`src/rtl/bp_queue.sv`:
```
// bp_queue: in-order FIFO of branch predictions checked against EX resolution.
// It flags mispredicts and sends registered updates to the predictor.
module bp_queue #(
  parameter int DEPTH = 4,
  parameter int PTR_W = $clog2(DEPTH)
) (
  input  logic             clk,
  input  logic             rst,
  input  logic             flush,
  input  logic             enq_valid,
  input  logic [31:0]      enq_pc,
  input  logic             enq_pred_take,
  input  logic [31:0]      enq_pred_target,
  output logic             enq_ready,
  input  logic             res_valid,
  input  logic             res_br_en,
  input  logic [31:0]      res_target,
  output logic             mispredict,
  output logic [31:0]      redirect_pc,
  output logic             pht_update,
  output logic [31:0]      pht_waddr,
  output logic             pht_br_en,
  output logic [PTR_W:0]   count,
  output logic             res_err
);
  logic [31:0]      r_pc   [DEPTH];
  logic [31:0]      r_tgt  [DEPTH];
  logic             r_take [DEPTH];
  logic [PTR_W-1:0] r_head, r_tail;
  logic [PTR_W:0]   r_count;
  logic             w_res_fire, w_enq_fire, w_head_take;
  logic [31:0]      w_head_pc, w_head_tgt;

  assign w_head_pc   = r_pc[r_head];
  assign w_head_tgt  = r_tgt[r_head];
  assign w_head_take = r_take[r_head];
  assign count       = r_count;
  assign enq_ready   = r_count != (PTR_W+1)'(DEPTH);
  assign w_res_fire  = res_valid & (r_count != '0);
  assign mispredict  = w_res_fire & ((res_br_en != w_head_take) |
                       (res_br_en & w_head_take & (res_target != w_head_tgt)));
  assign redirect_pc = w_res_fire ? (res_br_en ? res_target : w_head_pc + 32'd4) : '0;
  // Enqueues in a mispredict or flush cycle are wrong-path and are discarded.
  assign w_enq_fire  = enq_valid & enq_ready & ~mispredict & ~flush;

  always_ff @(posedge clk) begin
    if (w_enq_fire) begin
      r_pc[r_tail]   <= enq_pc;
      r_take[r_tail] <= enq_pred_take;
      r_tgt[r_tail]  <= enq_pred_target;
    end
  end

  always_ff @(posedge clk or posedge rst) begin
    if (rst) begin
      r_head     <= '0;
      r_tail     <= '0;
      r_count    <= '0;
      pht_update <= 1'b0;
      pht_waddr  <= '0;
      pht_br_en  <= 1'b0;
      res_err    <= 1'b0;
    end else begin
      pht_update <= w_res_fire;
      if (w_res_fire) begin
        pht_waddr <= w_head_pc;
        pht_br_en <= res_br_en;
      end
      if (res_valid && r_count == '0) res_err <= 1'b1;
      if (flush) begin
        r_head  <= '0;
        r_tail  <= '0;
        r_count <= '0;
      end else if (mispredict) begin
        r_head  <= r_tail;
        r_count <= '0;
      end else begin
        if (w_enq_fire) r_tail <= r_tail + 1'b1;
        if (w_res_fire) r_head <= r_head + 1'b1;
        r_count <= r_count + (PTR_W+1)'(w_enq_fire) - (PTR_W+1)'(w_res_fire);
      end
    end
  end
endmodule
```
`config.mk`:
```
export PLATFORM = asap7
export DESIGN_NAME = bp_queue
export DESIGN_NICKNAME = d
export VERILOG_FILES = /design/src/rtl/bp_queue.sv
export SDC_FILE = /design/constraint.sdc
export NUM_CORES = 1
export LEC_CHECK = 0
export ABC_AREA = 1
export BUFFER_PORTS_ARGS = -buffer_cell BUFx4_ASAP7_75t_R
export CORE_MARGIN = 2
export CORE_UTILIZATION = 55
export CORNER = WC
export CTS_CLUSTER_SIZE = 14
export DETAILED_ROUTE_END_ITERATION = 6
export PLACE_DENSITY = 0.86
export SLEW_MARGIN = 10
export SYNTH_ARGS = -nofsm -noshare
export SYNTH_HDL_FRONTEND = slang
export SYNTH_SLANG_ARGS = --single-unit
```
`constraint.sdc`:
```
# times in ps, capacitances in fF
create_clock -name clk -period 1490 [get_ports clk]
set_clock_uncertainty 20 [all_clocks]
set_input_delay 149 -clock clk [delete_from_list [all_inputs] [get_ports clk]]
set_output_delay 149 -clock clk [all_outputs]
set_load 5 [all_outputs]
```
==> flow_metrics.py, run 1 <==
metrics = {
    "floorplanning": {
        "die_y_um": 25.40,
        "io_pins": 175,
        "start_util_pct": 56.06,
        "core_area_um2": 449.2,
        "std_cell_rows": 78,
        "dieArea_um2": 645.0,
        "die_w_um": 25.40,
    },
    "worst_setup_path": {
        "worstPathRequired_ps": 1321,
        "setup.worst_path.end_class": "primary output",
        "rrSetupSlack_ps": 298,
        "critPathArrivalTime_ps": 1116,
        "crit_type": "reg -> out",
        "crit_fanout": 49,
        "worstSetupStartpointType": "flip-flop",
    },
    "hold_path": {
        "hp-class": "in -> async",
    },
    "synthesis": {
        "synth_fa_ha_area_share_pct": 0,
        "ys_warn_count": 1,
        "synth_cell_type_count": 35,
        "syn_area_um2": 251.8,
        "seq_area_frac_synth_pct": 36.43,
        "synthXorXnorAreaFrac_pct": 0.4458,
        "ys_ff_latch": 302,
        "synth-main-ff-cell": "DFFHQNx1",
        "syn_inst": 2073,
        "synth_simple_gate_area_share_pct": 25.83,
        "synth_compound_area_share_pct": 28.08,
        "synth_comb_area_leader": "compound AO/OA/AOI/OAI gates",
        "syn_avg_cell_area_um2": 0.1215,
        "synth-async-reset-ratio_pct": 13.91,
    },
    "global_route": {
        "grt-ovfl-total": 0,
        "grt_usage_pct": 10.62,
        "grt_pass1_vias": 16520,
        "grt_pass1_wl_mm": 8.934,
        "grt_max_degree": 85,
    },
    "sta": {
        "period_needed_ps": 1285,
        "fmax_mhz": 778.0,
        "tightest_slew_ps": 300.8,
        "period_share_pct": 86.27,
        "relSlewSlack_pct": 5.998,
        "rsz0062_at_grt": "no",
        "setup_viol": 0,
        "fin_tns_setup_ps": 0,
        "hold_viol": 0,
        "drv_slew": 0,
    },
    "placement": {
        "gp_congestion": 0.6034,
        "hpwl_mm": 4.314,
        "port_buffers": 174,
    },
    "clock_network": {
        "cts.clk_slew.worst_paths_ps": 20,
        "htreeDepth": 1,
        "cts_buffers": 25,
        "cts_max_path_buffers": 3,
        "clock_sinks": 302,
        "worstSkewPairLatency_ps": 135,
        "cts_tree": "built",
        "postCtsHoldBufs": 0,
        "cts_setup_buffers": 0,
        "cts-root-buf": "BUFx8",
        "cts-resized-gates": 0,
    },
    "drt": {
        "route.m3.wl_mm": 2.750,
        "via_per_inst": 7.538,
        "wl_m2_mm": 1.973,
        "drt_iter0_drc": 390,
        "wl_m4_um": 744,
        "drc": 0,
        "via_count": 17770,
        "routedWlPerCell_um": 2.466,
        "antenna_left": 0,
        "routed_wl_mm": 5.812,
        "first_pass_iters": 4,
    },
    "layout": {
        "num-fill-cells": 2230,
        "drive_gt1_share_pct": 17.49,
        "nets": 2296,
        "final_common_cell": "NOR2x1",
        "antenna_cells": 0,
        "final_cell_mix": "NOR2x1 (393), AO21x1 (348), DFFHQNx1 (260)",
        "area_growth_pct": 8.129,
        "utilization_pct": 60.61,
    },
    "pwr": {
        "p_leak_uw": 3.119,
        "ir_drop_mv": 2.404,
        "cellPowerDensity_mw_per_mm2": 4323,
    },
    "run_status": {
        "run_status": "finished clean",
    },
    "flow_run": {
        "cap_violations": 0,
    },
}
-- cells in the mapped netlist (all sizes together), types with 6 or more instances --
library cell,number,area share [%]
DFFASRHQN,42,6.3
INV,202,3.5
NOR2,395,14
AO22,6,0.31
NAND2,196,6.8
BUF,144,5.7
OA21,62,2.5
AOI21,66,3.1
OAI22,12,0.69
OR2,40,1.4
NAND3,10,0.69
DFFHQN,260,30
OAI21,172,8.0
NOR3,8,0.51
AND2,33,1.1
AO32,17,0.79
AND3,34,1.2
AO21,348,12
-- per-layer routing --
| metal | GRT usage, % | share of wire [%] | vias up |
|---|---|---|---|
| M1 | - | - | 6896 |
| M2 | 23.91 | 34 | 9457 |
| M3 | 21.07 | 47 | 1207 |
| M4 | 3.136 | 13 | 204 |
| M5 | 3.704 | 5.8 | 2 |
| M6 | 0.1221 | 0.12 | 0 |
| M7 | 0 | 0 | - |
-- layout make-up --
class,instances,area [µm²],share of cell area [%]
Clock buffer,34,8.238,3.025
Clock inverter,1,0.1021,0.03748
Inverter,202,8.996,3.304
Multi-Input combinational cell,1424,136.9,50.27
Sequential cell,302,91.74,33.69
Tap cell,156,4.549,1.671
Tie cell,42,1.837,0.6747
Timing Repair Buffer,196,19.95,7.325
-- cell families after synthesis --
logic type      count (synthesis)
buf+inv                       346
xor+xnor                        7
simple gates                  723
flops                         302
compound gates                694
other cells                     1
-- critical path, cell delays in order (launching register included) --
cell and delay [ps]:
DFFASRHQNx1 167, INVx6 94, BUFx2 130, AO21x1 52, AO21x1 41, NAND2x1 35
AND2x2 42, AND3x1 86, AND3x1 59, NAND2x1 29, NOR2x2 29, NAND2x1 27
XOR2x2 59, AOI21x1 17, BUFx4 53
-- state kept, by name, summed over array words and instances (netlist names) --
| name | cells |
|---|---|
| pht_br_en | 1 |
| r_tgt | 128 |
| count | 3 |
| pht_update | 1 |
| r_head | 2 |
| r_tail | 2 |
| r_pc | 128 |
| pht_waddr | 32 |
| r_take | 4 |
| res_err | 1 |
-- final timing paths --
check | start | end | depth (start not counted)
worst max-delay path | r_head[0]$_DFFE_PP0P_ | redirect_pc[28] | 14
worst min-delay path | rst | pht_waddr[19]$_DFFE_PP0P_ | 2
worst max register to register | r_head[0]$_DFFE_PP0P_ | r_pc[3][16]$_DFFE_PP_ | 15
worst min register to register | res_err$_DFFE_PP0P_ | res_err$_DFFE_PP0P_ | 1
max in group asynchronous | rst | pht_waddr[9]$_DFFE_PP0P_ | 3
min in group clk | enq_pc[23] | r_pc[0][23]$_DFFE_PP_ | 2
-- metrics by stage --
step | cells | power [µW] | worst slack (ps) | area [µm²] | hold WS [ps]
after floorplan | 2114 | 934.0 | 652.7 | 253.6 | 57.52
after global placement | 2322 | 1008 | 396.4 | 263.9 | 60.83
after detailed placement | 2322 | 1018 | 383.3 | 263.9 | 61.06
after CTS | 2357 | 1174 | 245.9 | 272.3 | 32.07
after global routing | 2357 | 1216 | 190.7 | 272.3 | 32.68
final | 2357 | 1177 | 204.6 | 272.3 | 33.67
-- power breakdown --
group          leakage (µW)  switching, µW  internal [µW]
registers             0.909           69.2            344
logic                  2.03            329            274
clock network         0.176           67.6           89.4
total                  3.12            466            708
No activity file was read; power rests on OpenSTA's default activity.
==> run 2: changes to the inputs <==
clock period = 1565 ps   (was 1490 ps; I/O delays follow)
==> run 2 against run 1 <==
  * Largest cell class unchanged
  * Critical endpoint unchanged
  * Sequential power is 5.1% lower
  * Die area unchanged
  * Largest power group unchanged
  * Cell count barely moved
  * Highest routed layer is now M5
  * Sequential share of layout area shrank 0.11 points
  * Wire length up 0.46%
==> flow_metrics.py, run 2 (synthesis results as in run 1) <==
metrics = {
    "clock_network": {
        "cts_buffers": 25,
        "cts-resized-gates": 0,
        "postCtsHoldBufs": 0,
        "cts_tree": "built",
        "cts_max_path_buffers": 3,
        "cts_setup_buffers": 0,
        "htreeDepth": 1,
        "clock_sinks": 302,
        "cts.clk_slew.worst_paths_ps": 19,
        "cts-root-buf": "BUFx8",
        "worstSkewPairLatency_ps": 136,
    },
    "global_route": {
        "grt_usage_pct": 10.48,
        "grt_pass1_wl_mm": 8.779,
        "grt-ovfl-total": 0,
        "grt_max_degree": 92,
        "grt_pass1_vias": 16150,
    },
    "drt": {
        "first_pass_iters": 4,
        "drc": 0,
        "drt_iter0_drc": 338,
        "routedWlPerCell_um": 2.475,
        "routed_wl_mm": 5.839,
        "via_per_inst": 7.565,
        "via_count": 17850,
        "antenna_left": 0,
    },
    "worst_setup_path": {
        "worstPathRequired_ps": 1389,
        "crit_fanout": 77,
        "setup.worst_path.end_class": "primary output",
        "crit_type": "reg -> out",
        "rrSetupSlack_ps": 399,
        "worstRegToRegCells": 16,
        "r2r-end": "r_pc[3][7]$_DFFE_PP_",
        "r2r-start": "r_head[1]$_DFFE_PP0P_",
        "timing.critical_path.from": "r_head[1]$_DFFE_PP0P_",
        "worstSetupStartpointType": "flip-flop",
        "critPathArrivalTime_ps": 1086,
    },
    "sta": {
        "period_share_pct": 80.70,
        "drv_slew": 0,
        "period_needed_ps": 1263,
        "tightest_slew_ps": 278.3,
        "setup_viol": 0,
        "holdWs_ps": 40.53,
        "hold_viol": 0,
        "fmax_mhz": 791.8,
        "relSlewSlack_pct": 13.03,
        "rsz0062_at_grt": "no",
        "fin_tns_setup_ps": 0,
    },
    "floorplanning": {
        "core_area_um2": 449.2,
        "start_util_pct": 56.06,
        "die_y_um": 25.40,
        "io_pins": 175,
        "std_cell_rows": 78,
        "dieArea_um2": 645.0,
        "die_w_um": 25.40,
    },
    "placement": {
        "gp_congestion": 0.5926,
        "hpwl_mm": 4.217,
        "placed_cells": 2322,
        "port_buffers": 174,
    },
    "layout": {
        "nets": 2298,
        "utilization_pct": 60.81,
        "final_common_cell": "NOR2x1",
        "top_regs": "r_pc (128), r_tgt (128), pht_waddr (32)",
        "antenna_cells": 0,
        "drive_gt1_share_pct": 17.57,
        "area_growth_pct": 8.488,
        "final_cell_mix": "NOR2x1 (393), AO21x1 (348), DFFHQNx1 (260)",
        "final_cells": 2359,
    },
    "hold_path": {
        "hp-class": "in -> async",
    },
    "pwr": {
        "p_leak_uw": 3.166,
        "cellPowerDensity_mw_per_mm2": 4108,
        "ir_drop_mv": 2.112,
    },
    "flow_run": {
        "cap_violations": 0,
    },
    "run_status": {
        "run_status": "finished clean",
    },
}
-- run 2: metrics by stage --
| stage | setup WS, ps | instance area [µm²] | power [µW] |
|---|---|---|---|
| final | 302.0 | 273.2 | 1122 |
| after floorplan | 720.2 | 253.6 | 889.4 |
| after global placement | 469.2 | 264.0 | 958.3 |
| after CTS | 324.6 | 272.3 | 1117 |
| after global routing | 276.8 | 273.2 | 1158 |
| after detailed placement | 448.1 | 264.0 | 968.4 |
-- run 2: layer usage --
metal	up-vias	global-route usage, %	wire length [µm]
M4	177	2.922	715
M3	1157	22.13	2931
M2	9612	23.28	1970
M6	0	0	0
M5	0	2.435	220
M7	-	0	0
M1	6899	-	-
-- run 2: worst max-delay path by stage --
| stage | to | slack (ps) | depth (start not counted) |
|---|---|---|---|
| after floorplan | redirect_pc[31] | 720 | 15 |
| after global placement | r_pc[3][7]$_DFFE_PP_ | 469 | 16 |
| after detailed placement | r_pc[3][10]$_DFFE_PP_ | 448 | 16 |
| after CTS | redirect_pc[28] | 325 | 14 |
| after global routing | redirect_pc[28] | 277 | 14 |
| final | redirect_pc[28] | 302 | 14 |
-- run 2: layout make-up --
| class | instances | area, µm² |
|---|---|---|
| Tie cell | 42 | 1.837 |
| Clock inverter | 1 | 0.1021 |
| Sequential cell | 302 | 91.74 |
| Tap cell | 156 | 4.549 |
| Inverter | 202 | 8.996 |
| Fill cell | 2249 | 176.0 |
| Clock buffer | 34 | 8.238 |
| Multi-Input combinational cell | 1424 | 136.9 |
| Timing Repair Buffer | 198 | 20.85 |
-- run 2: critical path: stages, from the launching register on --
cell         delay, ps
DFFASRHQNx1        120
BUFx6f             100
BUFx5              111
AO21x1              63
AO21x1              36
NAND2x1             39
AND4x1              64
AND3x1              93
AND3x1              59
NAND2x1             28
NOR2x2              30
NAND2x1             29
XOR2x2              57
AOI21x1             16
BUFx4               53
-- run 2: where the power goes --
group | internal [µW] | switching, µW | total (µW)
sequential | 328 | 65.0 | 393
clock | 85.2 | 64.9 | 150
combinational | 262 | 315 | 579
total | 674 | 445 | 1120
==> run 3: changes to the inputs <==
PLACE_DENSITY = 0.89   (was 0.86)
clock period = 1160 ps   (was 1565 ps; I/O delays follow)
==> run 3 against run 2 <==
  * Flip-flop and latch count stayed put
  * Count of clock-buffer cells in the layout unchanged
  * Hold slack worse by 38 ps
  * Sequential share of layout area is 0.42 points lower
  * Final area increased by 1.3%
  * Critical path type unchanged
==> flow_metrics.py, run 3 (synthesis results as in run 1) <==
metrics = {
    "layout": {
        "antenna_cells": 0,
        "top_regs": "r_pc (128), r_tgt (128), pht_waddr (32)",
        "num-fill-cells": 2148,
        "nets": 2346,
        "fin_area_um2": 276.7,
        "drive_gt1_share_pct": 19.36,
        "final_cell_mix": "NOR2x1 (393), AO21x1 (348), DFFHQNx1 (260)",
        "multiInputGateArea_um2": 136.9,
        "seqCellArea_um2": 91.74,
        "area_growth_pct": 9.878,
        "final_common_cell": "NOR2x1",
    },
    "pwr": {
        "cellPowerDensity_mw_per_mm2": 5482,
        "ir_drop_mv": 2.973,
        "p_leak_uw": 3.197,
        "power_uw": 1517,
    },
    "placement": {
        "place_ws_ps": 222.2,
        "placed_cell_area_um2": 265.1,
        "hpwl_mm": 4.304,
        "gp_congestion": 0.5965,
        "port_buffers": 174,
    },
    "drt": {
        "drt_iter0_drc": 434,
        "drc": 0,
        "routed_wl_mm": 5.825,
        "antenna_left": 0,
        "via_per_inst": 7.593,
        "first_pass_iters": 4,
        "via_count": 18280,
        "routedWlPerCell_um": 2.419,
    },
    "worst_setup_path": {
        "worstPathRequired_ps": 1024,
        "slowest_delay_ps": 122,
        "cp_top_family": "simple AND/OR/NAND/NOR gates",
        "slowest_stage": "DFFASRHQNx1",
        "critPathArrivalTime_ps": 980,
        "crit_fanout": 64,
        "setup.worst_path.end_class": "primary output",
        "path_buf_inv": 2,
        "path_cells": "INVx6 > AO21x1 > AO21x1 > NAND2x1 > AND4x1 > AND3x1 > AND3x1 > NAND2x1 > NOR2x2 > NAND2x1 > XOR2x2 > AOI21x1 > BUFx4",
        "rrSetupSlack_ps": 163,
        "worstSetupStartpointType": "flip-flop",
        "critPathMostFrequentCell": "NAND2x1",
        "crit_type": "reg -> out",
    },
    "clock_network": {
        "cts-root-buf": "BUFx8",
        "htreeDepth": 1,
        "cts_setup_buffers": 0,
        "clock_sinks": 302,
        "cts_max_path_buffers": 3,
        "cts_buffers": 25,
        "worstSkewPairLatency_ps": 142,
        "cts_tree": "built",
        "cts.clk_slew.worst_paths_ps": 20,
    },
    "global_route": {
        "m4_usage_pct": 3.083,
        "grt_max_degree": 84,
        "grtUsagem2_pct": 23.19,
        "grt_usage_pct": 10.50,
        "grt_most_used_layer": "M2",
        "grt-ovfl-total": 0,
        "grt_pass1_vias": 16320,
        "grt_pass1_wl_mm": 8.805,
        "m3_usage_pct": 21.38,
    },
    "sta": {
        "tightest_slew_ps": 317.6,
        "holdWs_ps": 2.690,
        "period_needed_ps": 1116,
        "fmax_mhz": 896.0,
        "fin_tns_setup_ps": 0,
        "rsz0062_at_grt": "no",
        "period_share_pct": 96.22,
        "hold_viol": 0,
        "worst_slack_ps": 43.89,
        "setup_viol": 0,
        "drv_slew": 0,
        "relSlewSlack_pct": 0.7653,
    },
    "floorplanning": {
        "die_w_um": 25.40,
        "std_cell_rows": 78,
        "start_util_pct": 56.06,
        "io_pins": 175,
        "dieArea_um2": 645.0,
        "core_area_um2": 449.2,
        "die_y_um": 25.40,
    },
    "hold_path": {
        "hp-class": "in -> reg",
    },
    "flow_run": {
        "cap_violations": 0,
    },
    "run_status": {
        "run_status": "finished clean",
    },
}
run 3: path summary, 6_finish.rpt:
path / start / cells after the start / to
hold reg to reg: res_err$_DFFE_PP0P_ / 1 / res_err$_DFFE_PP0P_
min in group asynchronous: rst / 3 / pht_waddr[24]$_DFFE_PP0P_
setup reg to reg: r_head[1]$_DFFE_PP0P_ / 16 / r_tgt[3][12]$_DFFE_PP_
setup / recovery: r_head[0]$_DFFE_PP0P_ / 13 / redirect_pc[28]
hold / removal: enq_pred_target[18] / 2 / r_tgt[0][18]$_DFFE_PP_
max in group asynchronous: rst / 4 / pht_br_en$_DFFE_PP0P_
run 3: metal layers:
metal | up-vias | wire, µm
M7 | - | 0
M6 | 2 | 2
M5 | 4 | 290
M4 | 212 | 789
M3 | 1358 | 2813
M2 | 9712 | 1928
M1 | 6996 | -
run 3: repair_timing:
| action | in CTS | in global routing |
|---|---|---|
| hold endpoints to repair | 10 | 70 |
| resized for setup | 0 | 0 |
| hold buffers | 2 | 37 |
run 3: cell type report:
type | count | share of cell area (%)
Sequential cell | 302 | 33.16
Clock buffer | 34 | 2.977
Tie cell | 42 | 0.6640
Tap cell | 156 | 1.644
Timing Repair Buffer | 246 | 8.642
Multi-Input combinational cell | 1424 | 49.47
Inverter | 202 | 3.251
Clock inverter | 2 | 0.1950
run 3: stage by stage:
stage,utilization (%),std cells
floorplan,-,2114
global placement,59.01,2333
detailed placement,59.01,2333
CTS,60.99,2371
global route,61.59,2408
finish,61.59,2408
run 3: power by group:
| group | internal [µW] | total [µW] | switching, µW | leakage, µW |
|---|---|---|---|---|
| registers | 442 | 531 | 87.9 | 0.909 |
| logic | 353 | 778 | 423 | 2.11 |
| clock network | 117 | 209 | 91.3 | 0.181 |
